### config.mk
export PLATFORM = ihp-sg13g2
export DESIGN_NAME = round_robin_arbiter
export DESIGN_NICKNAME = d
export VERILOG_FILES = /design/src/rtl/round_robin_arbiter_pkg.sv /design/src/rtl/round_robin_arbiter_rr_pick.sv /design/src/rtl/round_robin_arbiter.sv
export SDC_FILE = /design/constraint.sdc
export NUM_CORES = 1
export LEC_CHECK = 0
export ABC_AREA = 1
export BUFFER_PORTS_ARGS = -buffer_cell sg13g2_buf_2
export CAP_MARGIN = 10
export CORE_AREA = 22 22 85 88
export CTS_CLUSTER_DIAMETER = 40
export DETAILED_ROUTE_END_ITERATION = 10
export DIE_AREA = 0 0 107 110
export PLACE_DENSITY_LB_ADDON = 0.08
export RECOVER_POWER = 100
export REMOVE_ABC_BUFFERS = 1
export SLEW_MARGIN = 10
export SYNTH_ARGS = -nofsm -noshare
export SYNTH_HDL_FRONTEND = slang
export SYNTH_SLANG_ARGS = --single-unit
export TNS_END_PERCENT = 10
### constraint.sdc
create_clock -name clk -period 1.5 [get_ports clk]
set_input_delay 0.075 -clock clk [delete_from_list [all_inputs] [get_ports clk]]
set_output_delay 0.075 -clock clk [all_outputs]
set_load 0.02 [all_outputs]
### src/rtl/round_robin_arbiter_pkg.sv
// Shared definitions for round_robin_arbiter and its rr_pick helper.
package round_robin_arbiter_pkg;

    localparam logic ARB_IDLE    = 1'b0;
    localparam logic ARB_GRANTED = 1'b1;

    localparam int unsigned ARB_MAX_INPUTS      = 8;
    localparam int unsigned ARB_DEFAULT_TIMEOUT = 256;

    typedef enum logic {
        StIdle    = ARB_IDLE,
        StGranted = ARB_GRANTED
    } arb_state_e;

    // Rotating pointer advance: one past idx, wrapping to 0 after the last requester.
    function automatic int unsigned arb_wrap_inc(input int unsigned idx, input int unsigned n);
        return (idx + 1 >= n) ? 0 : idx + 1;
    endfunction

endpackage

### src/rtl/round_robin_arbiter_rr_pick.sv
// Combinational rotating-priority picker: lowest requesting, non-excluded bit at or
// after pointer, searching modulo INPUTS.
module rr_pick
    import round_robin_arbiter_pkg::*;
#(
    parameter int unsigned INPUTS      = 4,
    parameter int unsigned INDEX_WIDTH = 3
) (
    input  logic [INPUTS-1:0]      request,
    input  logic [INPUTS-1:0]      exclude,
    input  logic [INDEX_WIDTH-1:0] pointer,
    output logic [INPUTS-1:0]      pick,
    output logic [INDEX_WIDTH-1:0] pick_index,
    output logic                   valid
);

    logic [INPUTS-1:0] cand;
    logic [INPUTS-1:0] rotated;
    int unsigned       pos;

    assign cand = request & ~exclude;
    // Bit k of rotated is candidate (pointer + k) mod INPUTS.
    assign rotated = INPUTS'({cand, cand} >> pointer);

    always_comb begin
        pick       = '0;
        pick_index = '0;
        valid      = 1'b0;
        pos        = 0;
        for (int unsigned k = 0; k < INPUTS; k++) begin
            if (!valid && rotated[k]) begin
                valid      = 1'b1;
                pos        = (32'(pointer) + k) % INPUTS;
                pick       = INPUTS'(1) << pos;
                pick_index = INDEX_WIDTH'(pos);
            end
        end
    end

endmodule

### src/rtl/round_robin_arbiter.sv
// Round-robin arbiter with registered one-hot grant held for the owner's whole tenure.
// Optional forced release after TIMEOUT_CYCLES when built with ARBITER_TIMEOUT_EN.
module round_robin_arbiter
    import round_robin_arbiter_pkg::*;
#(
    parameter int unsigned INPUTS         = 4,
    parameter int unsigned INDEX_WIDTH    = 3,
    parameter int unsigned TIMEOUT_CYCLES = ARB_DEFAULT_TIMEOUT
) (
    input  logic                   clk,
    input  logic                   rst,
    input  logic [INPUTS-1:0]      request,
    output logic [INPUTS-1:0]      grant,
    output logic [INDEX_WIDTH-1:0] grantIndex,
    output logic                   busy
`ifdef ARBITER_TIMEOUT_EN
    ,
    output logic                   timeoutPulse
`endif
);

    arb_state_e             state_q, state_d;
    logic [INPUTS-1:0]      grant_q, grant_d;
    logic [INDEX_WIDTH-1:0] index_q, index_d;
    logic [INDEX_WIDTH-1:0] pointer_q, pointer_d;

    logic [INPUTS-1:0]      exclude;
    logic [INPUTS-1:0]      pick;
    logic [INDEX_WIDTH-1:0] pick_index;
    logic                   pick_valid;
    logic                   owner_req;
    logic                   release_grant;

`ifdef ARBITER_TIMEOUT_EN
    logic [15:0]       count_q, count_d;
    logic [INPUTS-1:0] blocked_q, blocked_d;
    logic              pulse_q, pulse_d;

    // The current owner is excluded so a handover never re-picks it.
    assign exclude = grant_q | blocked_q;
`else
    assign exclude = grant_q;
`endif

    assign owner_req = |(request & grant_q);

    rr_pick #(
        .INPUTS      (INPUTS),
        .INDEX_WIDTH (INDEX_WIDTH)
    ) u_pick (
        .request    (request),
        .exclude    (exclude),
        .pointer    (pointer_q),
        .pick       (pick),
        .pick_index (pick_index),
        .valid      (pick_valid)
    );

    always_comb begin
        state_d       = state_q;
        grant_d       = grant_q;
        index_d       = index_q;
        pointer_d     = pointer_q;
        release_grant = 1'b0;
`ifdef ARBITER_TIMEOUT_EN
        count_d   = count_q;
        pulse_d   = 1'b0;
        blocked_d = blocked_q & request;
`endif
        unique case (state_q)
            StIdle: release_grant = 1'b1;
            StGranted: begin
                if (!owner_req) begin
                    release_grant = 1'b1;
`ifdef ARBITER_TIMEOUT_EN
                end else if (count_q == 16'(TIMEOUT_CYCLES - 1)) begin
                    release_grant = 1'b1;
                    pulse_d       = 1'b1;
                    blocked_d     = blocked_d | grant_q;
                end else begin
                    count_d = count_q + 16'd1;
`endif
                end
            end
        endcase

        if (release_grant) begin
            if (pick_valid) begin
                state_d   = StGranted;
                grant_d   = pick;
                index_d   = pick_index;
                pointer_d = INDEX_WIDTH'(arb_wrap_inc(32'(pick_index), INPUTS));
            end else begin
                state_d = StIdle;
                grant_d = '0;
                index_d = '0;
            end
`ifdef ARBITER_TIMEOUT_EN
            count_d = '0;
`endif
        end
    end

    always_ff @(posedge clk or posedge rst) begin
        if (rst) begin
            state_q   <= StIdle;
            grant_q   <= '0;
            index_q   <= '0;
            pointer_q <= '0;
`ifdef ARBITER_TIMEOUT_EN
            count_q   <= '0;
            blocked_q <= '0;
            pulse_q   <= 1'b0;
`endif
        end else begin
            state_q   <= state_d;
            grant_q   <= grant_d;
            index_q   <= index_d;
            pointer_q <= pointer_d;
`ifdef ARBITER_TIMEOUT_EN
            count_q   <= count_d;
            blocked_q <= blocked_d;
            pulse_q   <= pulse_d;
`endif
        end
    end

    assign grant      = grant_q;
    assign grantIndex = index_q;
    assign busy       = |grant_q;
`ifdef ARBITER_TIMEOUT_EN
    assign timeoutPulse = pulse_q;
`endif

endmodule

==> results.cfg, run 1 <==
[outcome]
status = finished, final reports clean

[sta]
maxSlewViolCount = 0
drv_fanout = 0
fin_crit_ns = 1.28
timing.hold.ws_ns = 0.144
fmaxAchievable_mhz = 780
worst_pin_slew_ns = 0.233
fin_crit_sh_pct = 85.5
skew_ns = 0.00274
fin_tns_setup_ns = 0
setup_violations = 0
grt_setup_unrepaired = false
hold_viol = 0
maxSlewHeadroom_pct = 90.7

[grt]
grt_max_degree = 9
gr-usage-all-layers_pct = 3.47
grt_first_pass_wirelength_mm = 4.48
grt-ovfl-total = 0
antenna_found_initial = 0
grt_pass1_vias = 751

[floorplan]
row_count = 17
n_tap_cell = 0
core_um2 = 4040
fp.dieW_um = 107
die-area_um2 = 11800
start_util_pct = 34.9
io_pins = 14
die_y_um = 110

[yosys]
synth-seq-area-share_pct = 31.2
synth-xor-area-share_pct = 0
syn_area_per_cell_um2 = 12.8
yosys.area_share.simple_pct = 43.4
synth_warnings = 1
synth_compound_area_share_pct = 9.12
ys_ff_latch = 9
syn-cell-area_um2 = 1410
ys_types = 26
synth_comb_area_leader = simple AND/OR/NAND/NOR gates
muxShareOfSynthArea_pct = 1.29
synth_cells = 110

[clock_tree]
clk_path_buf_depth = 2
postCtsHoldBufs = 0
clock_sinks = 9
cts_made_buffers = 3
cts_setup_buffers = 0
cts_htree_levels = 1
cts_tree = done
cts_root_buffer = buf_2
ctsResizeCount = 0
path_clk_slew_ns = 0.06
clkLatencyLatePin_ns = 0.16

[placement]
hpwlAfterDp_mm = 2.27
gp_congestion = 0.463
io_buffers = 12

[worst_setup_path]
worstRegToRegCells = 8
crit_start = pointer_q[0]
crit_fanout = 6
r2r_start = pointer_q[0]
worstSetupPathType = reg2reg
arrival_ns = 1.33
crit_required_ns = 1.55
start_kind = register
critPathCaptureType = register

[route]
drc = 0
drtIter0Drc = 27
vias_per_cell = 5.54
wirelength_mm = 2.75
routedWlPerCell_um = 21.6
num_vias = 703
drtPass1Iterations = 4
ant_nets = 0

[power]
ir_drop_uv = 4160
power_density_nw_per_um2 = 1060
p_leak_nw = 161

[run]
maxCapViolCount = 0

[layout]
layout.nets = 134
drive_above_1_share_pct = 18.1
syn2layout_area_growth_pct = 3.73
antenna_cells = 0

[min_path]
hp-class = in2async
==> metal layers <==
| metal | vias to the layer above | global-route usage (%) | wire length (um) |
|---|---|---|---|
| Metal2 | 302 | 8.13 | 1430 |
| Metal4 | 0 | 0 | 8 |
| Metal5 | - | 0 | 0 |
| Metal3 | 4 | 5.96 | 1310 |
| Metal1 | 397 | - | - |
==> state kept, by name, summed over array words and instances (netlist names) <==
register    cells
pointer_q       2
grant           4
state_q         1
grantIndex      2
==> synth_stat cells <==
master    instances  share of area [%]
nand3_1          19                 12
nand2_1          17                8.7
nor2_1           11                5.7
dfrbpq_1          9                 31
inv_1             8                3.1
nand2_2           8                6.2
a21oi_1           5                3.2
o21ai_1           5                3.2
and2_1            4                2.6
nor2_2            3                2.3
buf_16            2                6.4
inv_2             2                1.0
inv_8             2                2.6
nor2b_1           2                1.3
nor3_1            2                1.3
a21o_1            1               0.90
a221oi_1          1                1.0
a22oi_1           1               0.77
buf_1             1               0.51
inv_4             1               0.77
mux2_1            1                1.3
nand2b_1          1               0.64
nand3b_1          1               0.90
nand4_1           1               0.77
nor2b_2           1               0.90
tielo             1               0.51
==> worst paths after layout <==
kind,endpoint,slack (ns)
max,grantIndex[0],0.22
min,state_q,0.14
min in group clk,grantIndex[1],0.30
max reg2reg,grantIndex[0],0.22
max in group asynchronous,grant[3],1.08
min reg2reg,grantIndex[1],0.30
==> cell type report <==
type / instances / area [um2]
tie: 1 / 7.26
fill: 293 / 2580
sequential: 9 / 441
multi-input combinational: 84 / 753
clock inverter: 1 / 5.44
timing repair buffer: 16 / 125
inverter: 13 / 105
clock buffer: 3 / 27.2
==> cells by family after synthesis <==
group                  count (synthesis)
AO/OA/AOI/OAI                         13
buffers and inverters                 16
flip-flops                             9
multiplexers                           1
other                                  1
AND/OR/NAND/NOR                       70
==> through the flow <==
stage / setup WS, ns / utilization (%) / area (um2) / power, mW / cells
2_1_floorplan: 0.368 / - / 1310 / 1.25 / 107
3_5_place_dp: 0.235 / 35.9 / 1450 / 1.50 / 123
4_1_cts: 0.206 / 36.7 / 1480 / 1.60 / 127
6_report: 0.218 / 36.2 / 1460 / 1.55 / 127
3_3_place_gp: 0.239 / 35.9 / 1450 / 1.51 / 123
5_1_grt: 0.0454 / 36.2 / 1460 / 1.70 / 127
==> cells in the final DEF (no fill, tap or decap), drive strengths merged <==
cell type  Yosys  layout
a22oi          1       1
nand2         25      25
a21o           1       1
dfrbpq         9       9
a221oi         1       1
mux2           1       1
nor2b          3       3
and2           4       4
o21ai          5       5
buf            3      19
nand3         19      19
nand3b         1       1
nor2          14      14
nand4          1       1
inv           13      14
nand2b         1       1
a21oi          5       5
nor3           2       2
tielo          1       1
==> critical path, cell delays in order (launching register included) <==
cell and delay [ns]:
dfrbpq_1 0.30, nand3_1 0.18, nand3_1 0.09, nand2_2 0.12
nand2_2 0.07, nor2b_2 0.06, nand3_1 0.06, nand3_1 0.15
mux2_1 0.15
==> power by group <==
group	internal, mW	switching [mW]
registers	0.495	0.0658
clock network	0.0418	0.0531
logic	0.326	0.570
total	0.863	0.689
(Power assumes the default switching activity.)
==> inputs of run 2 (changes only) <==
--- a/config.mk
+++ b/config.mk
@@ -7,11 +7,10 @@
 export LEC_CHECK = 0
 export ABC_AREA = 1
 export BUFFER_PORTS_ARGS = -buffer_cell sg13g2_buf_2
-export CAP_MARGIN = 10
-export CORE_AREA = 22 22 85 88
+export CORE_AREA = 24 24 87 90
 export CTS_CLUSTER_DIAMETER = 40
 export DETAILED_ROUTE_END_ITERATION = 10
-export DIE_AREA = 0 0 107 110
+export DIE_AREA = 0 0 111 114
 export PLACE_DENSITY_LB_ADDON = 0.08
 export RECOVER_POWER = 100
 export REMOVE_ABC_BUFFERS = 1
==> run 2 against run 1 <==
Global-route usage is 0.30 points lower; fmax is 1.0% lower; register-to-register slack hardly changed; sequential share of layout area stayed put; design area stayed put; critical path type unchanged; total power is 0.19% lower; critical endpoint unchanged; sequential cell count stayed put; routed wire length is 2.9% lower.
==> results.cfg, run 2 (synthesis results as in run 1) <==
[power]
power_density_nw_per_um2 = 1060
p_int_uw = 863
switchingPower_uw = 686
p_comb_share_pct = 57.4
power_frac_seq_pct = 36.4
p_leak_nw = 149
clockPowerShare_pct = 6.1
ir_drop_uv = 9700
swShare_pct = 44.3

[worst_setup_path]
crit_top_cell = nand3_1
r2r_start = pointer_q[0]
critPathMaxStageDelay_ns = 0.29
worstRegToRegCells = 8
start_kind = register
slowest_stage = dfrbpq_1
r2r_setup_slack_ns = 0.21
critPathCaptureType = register
arrival_ns = 1.34
crit_path_cell_trace = nand3_1 -> nand3_1 -> nand2_2 -> nand2_1 -> nor2b_2 -> nand3_1 -> nand3_1 -> mux2_1
crit_required_ns = 1.55
r2r_end = grantIndex[0]
worstSetupPathType = reg2reg
crit_fanout = 6

[route]
drtIter0Drc = 55
drc = 0
ant_nets = 0
drtPass1Iterations = 4
routedWlPerCell_um = 21.0
wirelength_mm = 2.67
num_vias = 743
vias_per_cell = 5.85

[placement]
placed_cells = 123
gp_congestion = 0.501
hpwlAfterDp_mm = 2.22
io_buffers = 12

[floorplan]
n_tap_cell = 0
start_util_pct = 37.1
fp.dieW_um = 111
row_count = 16
io_pins = 14
die-area_um2 = 12700
core_um2 = 3800
die_y_um = 114

[layout]
syn2layout_area_growth_pct = 3.73
layout.nets = 134
final.fill_count = 263
largest_reg_flops = 4
postLayoutCoreUtil_pct = 38.5
final_cells = 127
drive_above_1_share_pct = 18.1
final_cell_mix = nand3_1 (19), nand2_1 (19), nor2_1 (11), buf_1 (11)
antenna_cells = 0

[sta]
fin_tns_setup_ns = 0
maxSlewHeadroom_pct = 91.4
fmaxAchievable_mhz = 772
setup_violations = 0
fin_crit_ns = 1.29
grt_setup_unrepaired = false
timing.hold.ws_ns = 0.174
maxSlewViolCount = 0
worst_pin_slew_ns = 0.216
skew_ns = 0.00166
drv_fanout = 0
hold_viol = 0
fin_crit_sh_pct = 86.3

[clock_tree]
cts_made_buffers = 3
clk_path_buf_depth = 2
path_clk_slew_ns = 0.06
cts_setup_buffers = 0
postCtsHoldBufs = 0
clock_sinks = 9
ctsResizeCount = 0
cts_root_buffer = buf_2
cts_htree_levels = 1
clkLatencyLatePin_ns = 0.16
cts_tree = done

[min_path]
hp-class = in2async

[grt]
grt-ovfl-total = 0
grt_first_pass_wirelength_mm = 4.44
antenna_found_initial = 0
grt_max_degree = 9
grt_pass1_vias = 785
gr-usage-all-layers_pct = 3.17

[run]
maxCapViolCount = 0

[outcome]
status = finished, final reports clean
-- run 2: cell counts in the layout (fill, tap and decap cells not counted) --
Identical to the previous run, type by type.
-- run 2: worst max-delay path: cells and delay by family, from the launching register on --
kind	cells	cell delay [ns]
DFF	1	0.29
muxes	1	0.15
and+or+nand+nor	7	0.74
-- run 2: per-layer routing --
layer,up-vias,share of wire (%),routed length [um],global-route usage (%)
Metal1,400,-,-,-
Metal5,-,0,0,0
Metal2,335,49,1320,7.29
Metal3,8,49,1320,5.60
Metal4,0,1.2,32,0
-- run 2: power groups by stage --
stage	combinational [mW]	sequential, mW	clock [mW]
floorplan	0.638	0.612	0
global placement	0.939	0.569	0
detailed placement	0.920	0.571	0
CTS	0.927	0.566	0.0959
global route	1.02	0.575	0.107
finish	0.890	0.564	0.0951
-- run 2: how the worst max path moves through the flow --
stage | startpoint | slack [ns] | to
after detailed placement | pointer_q[0] | 0.24 | grantIndex[0]
final | pointer_q[0] | 0.21 | grantIndex[0]
after CTS | pointer_q[0] | 0.22 | grantIndex[0]
after global routing | pointer_q[1] | 0.04 | pointer_q[1]
after global placement | pointer_q[0] | 0.21 | grantIndex[0]
after floorplan | pointer_q[0] | 0.37 | grantIndex[0]
-- run 2: area by class of cell --
type / instances / area (um2) / area share, %
inverter: 13 / 105 / 7.19
clock buffer: 3 / 27.2 / 1.86
tie: 1 / 7.26 / 0.496
sequential: 9 / 441 / 30.1
timing repair buffer: 16 / 125 / 8.55
multi-input combinational: 84 / 753 / 51.4
clock inverter: 1 / 5.44 / 0.372
-- run 2: per-stage QoR --
stage	setup slack, ns	power (mW)	area [um2]
after floorplan	0.368	1.25	1310
after global placement	0.213	1.51	1450
after detailed placement	0.237	1.49	1450
after CTS	0.225	1.59	1480
after global routing	0.0433	1.70	1460
final	0.205	1.55	1460
==> inputs of run 3 (changes only) <==
--- a/config.mk
+++ b/config.mk
@@ -5,7 +5,6 @@
 export SDC_FILE = /design/constraint.sdc
 export NUM_CORES = 1
 export LEC_CHECK = 0
-export ABC_AREA = 1
 export BUFFER_PORTS_ARGS = -buffer_cell sg13g2_buf_2
 export CORE_AREA = 24 24 87 90
 export CTS_CLUSTER_DIAMETER = 40
==> run 3 against run 2 <==
Total power down 33%; synthesized cell count down 41%; critical path type unchanged; first-iteration DRC count down 15%; final cell count down 35%; critical path depth down 3; area after synthesis down 28%; clock skew up 0.0024 ns; combinational power down 53%; sequential cell count unchanged; die area unchanged; count of clock-buffer cells in the layout unchanged.
==> results.cfg, run 3 <==
[yosys]
yosysMostFrequentCell = dfrbpq_1
synth-seq-area-share_pct = 43.6
syn-cell-area_um2 = 1010
synth_cells = 65
netlist_top_cells_count = dfrbpq_1 (9), o21ai_1 (7), a22oi_1 (6), nand2_1 (6), a21oi_1 (5)
synthFlopType = dfrbpq_1
yosys.area.top_type = dfrbpq_1
synth_warnings = 1
post-synth-top-area-fraction_pct = 43.6
ys_types = 24
yosys-top-cells-area = dfrbpq_1 (44%), a22oi_1 (6.4%), o21ai_1 (6.3%), a21oi_1 (4.5%), nand2_1 (4.3%)
ys_ff_latch = 9
syn_area_per_cell_um2 = 15.6

[layout]
antenna_cells = 0
final.fill_count = 272
syn2layout_area_growth_pct = 10.9
layout.nets = 89
final_common_cell = buf_1
drive_above_1_share_pct = 14.6
largest_reg_flops = 4
final_cell_mix = buf_1 (10), dfrbpq_1 (9), buf_2 (8)

[floorplan]
row_count = 16
io_pins = 14
fp.dieW_um = 111
die-area_um2 = 12700
core_um2 = 3800
die_y_um = 114
n_tap_cell = 0
start_util_pct = 26.6

[route]
drtPass1Iterations = 4
routedWlPerCell_um = 24.3
drc = 0
ant_nets = 0
num_vias = 525
drtIter0Drc = 47
wirelength_mm = 2.00
vias_per_cell = 6.40

[power]
p_leak_nw = 168
power_density_nw_per_um2 = 923
ir_drop_uv = 2850
finalPower_mw = 1.04

[grt]
grt_first_pass_wirelength_mm = 3.33
gr-usage-all-layers_pct = 2.43
grt_max_degree = 9
grt-ovfl-total = 0
antenna_found_initial = 0
grt_pass1_vias = 520

[sta]
fin_crit_sh_pct = 71.9
maxSlewHeadroom_pct = 92.4
grt_setup_unrepaired = false
skew_ns = 0.00404
fmaxAchievable_mhz = 927
hold_viol = 0
fin_tns_setup_ns = 0
drv_fanout = 0
fin_crit_ns = 1.08
worst_pin_slew_ns = 0.191
maxSlewViolCount = 0
setup_violations = 0

[placement]
io_buffers = 12
hpwlAfterDp_mm = 1.68
gp_congestion = 0.521

[worst_setup_path]
start_kind = register
critPathCaptureType = register
arrival_ns = 1.13
crit_required_ns = 1.55
worstRegToRegCells = 5
worstSetupPathType = reg2reg
crit_fanout = 6

[clock_tree]
clkLatencyLatePin_ns = 0.16
path_clk_slew_ns = 0.06
cts_setup_buffers = 0
clock_sinks = 9
cts_made_buffers = 3
cts_root_buffer = buf_2
cts_htree_levels = 1
postCtsHoldBufs = 0
clk_path_buf_depth = 2
cts_tree = done
ctsResizeCount = 0

[min_path]
hp-class = in2async

[outcome]
status = finished, final reports clean

[run]
maxCapViolCount = 0
-- run 3: routing by layer --
metal	vias up	global-route usage, %	wire, um
Metal5	-	0	0
Metal4	0	0	39
Metal2	237	6.02	984
Metal1	274	-	-
Metal3	14	3.98	970
-- run 3: critical path: stages (launching register included) --
cell	delay, ns
dfrbpq_1	0.23
nand2b_1	0.17
and2_1	0.11
a221oi_1	0.20
nor2b_1	0.17
a21o_1	0.09
-- run 3: cells by family (layout without fill, tap and decap cells) --
kind of cell           count (synthesis)  count (layout)  share of synthesized area [%]
buffers and inverters                  6              23                           5.20
multiplexers                           2               2                           3.76
AO/OA/AOI/OAI                         22              22                           22.6
other                                  1               1                          0.717
AND/OR/NAND/NOR                       25              25                           24.2
flip-flops                             9               9                           43.6
-- run 3: final cells by class --
class / count / area [um2] / area share [%]
Clock buffer: 3 / 27.2 / 2.42
Clock inverter: 1 / 5.44 / 0.485
Inverter: 4 / 21.8 / 1.94
Multi-Input combinational cell: 49 / 503 / 44.7
Sequential cell: 9 / 441 / 39.3
Tie cell: 1 / 7.26 / 0.646
Timing Repair Buffer: 15 / 118 / 10.5
-- run 3: metrics by stage --
stage	instances	hold WS, ns	setup WS [ns]	instance area, um2	utilization, %
after detailed placement	78	0.310	0.465	1110	29.2
after global placement	78	0.301	0.410	1110	29.2
after floorplan	63	0.269	0.433	982	-
after CTS	82	0.200	0.443	1140	30.1
after global routing	82	0.216	0.295	1120	29.5
final	82	0.198	0.422	1120	29.5
-- run 3: worst paths after layout --
kind | from | to | slack (ns)
min | rst | grantIndex[1] | 0.20
min in group clk | request[0] | grant[0] | 0.20
min reg2reg | grantIndex[0] | grantIndex[0] | 0.32
max reg2reg | grant[1] | grantIndex[0] | 0.42
max | grant[1] | grantIndex[0] | 0.42
max in group asynchronous | rst | grant[0] | 1.09
-- run 3: power breakdown --
part / internal, mW / switching [mW]
logic: 0.185 / 0.237
clock network: 0.0418 / 0.0538
registers: 0.457 / 0.0621
total: 0.683 / 0.353
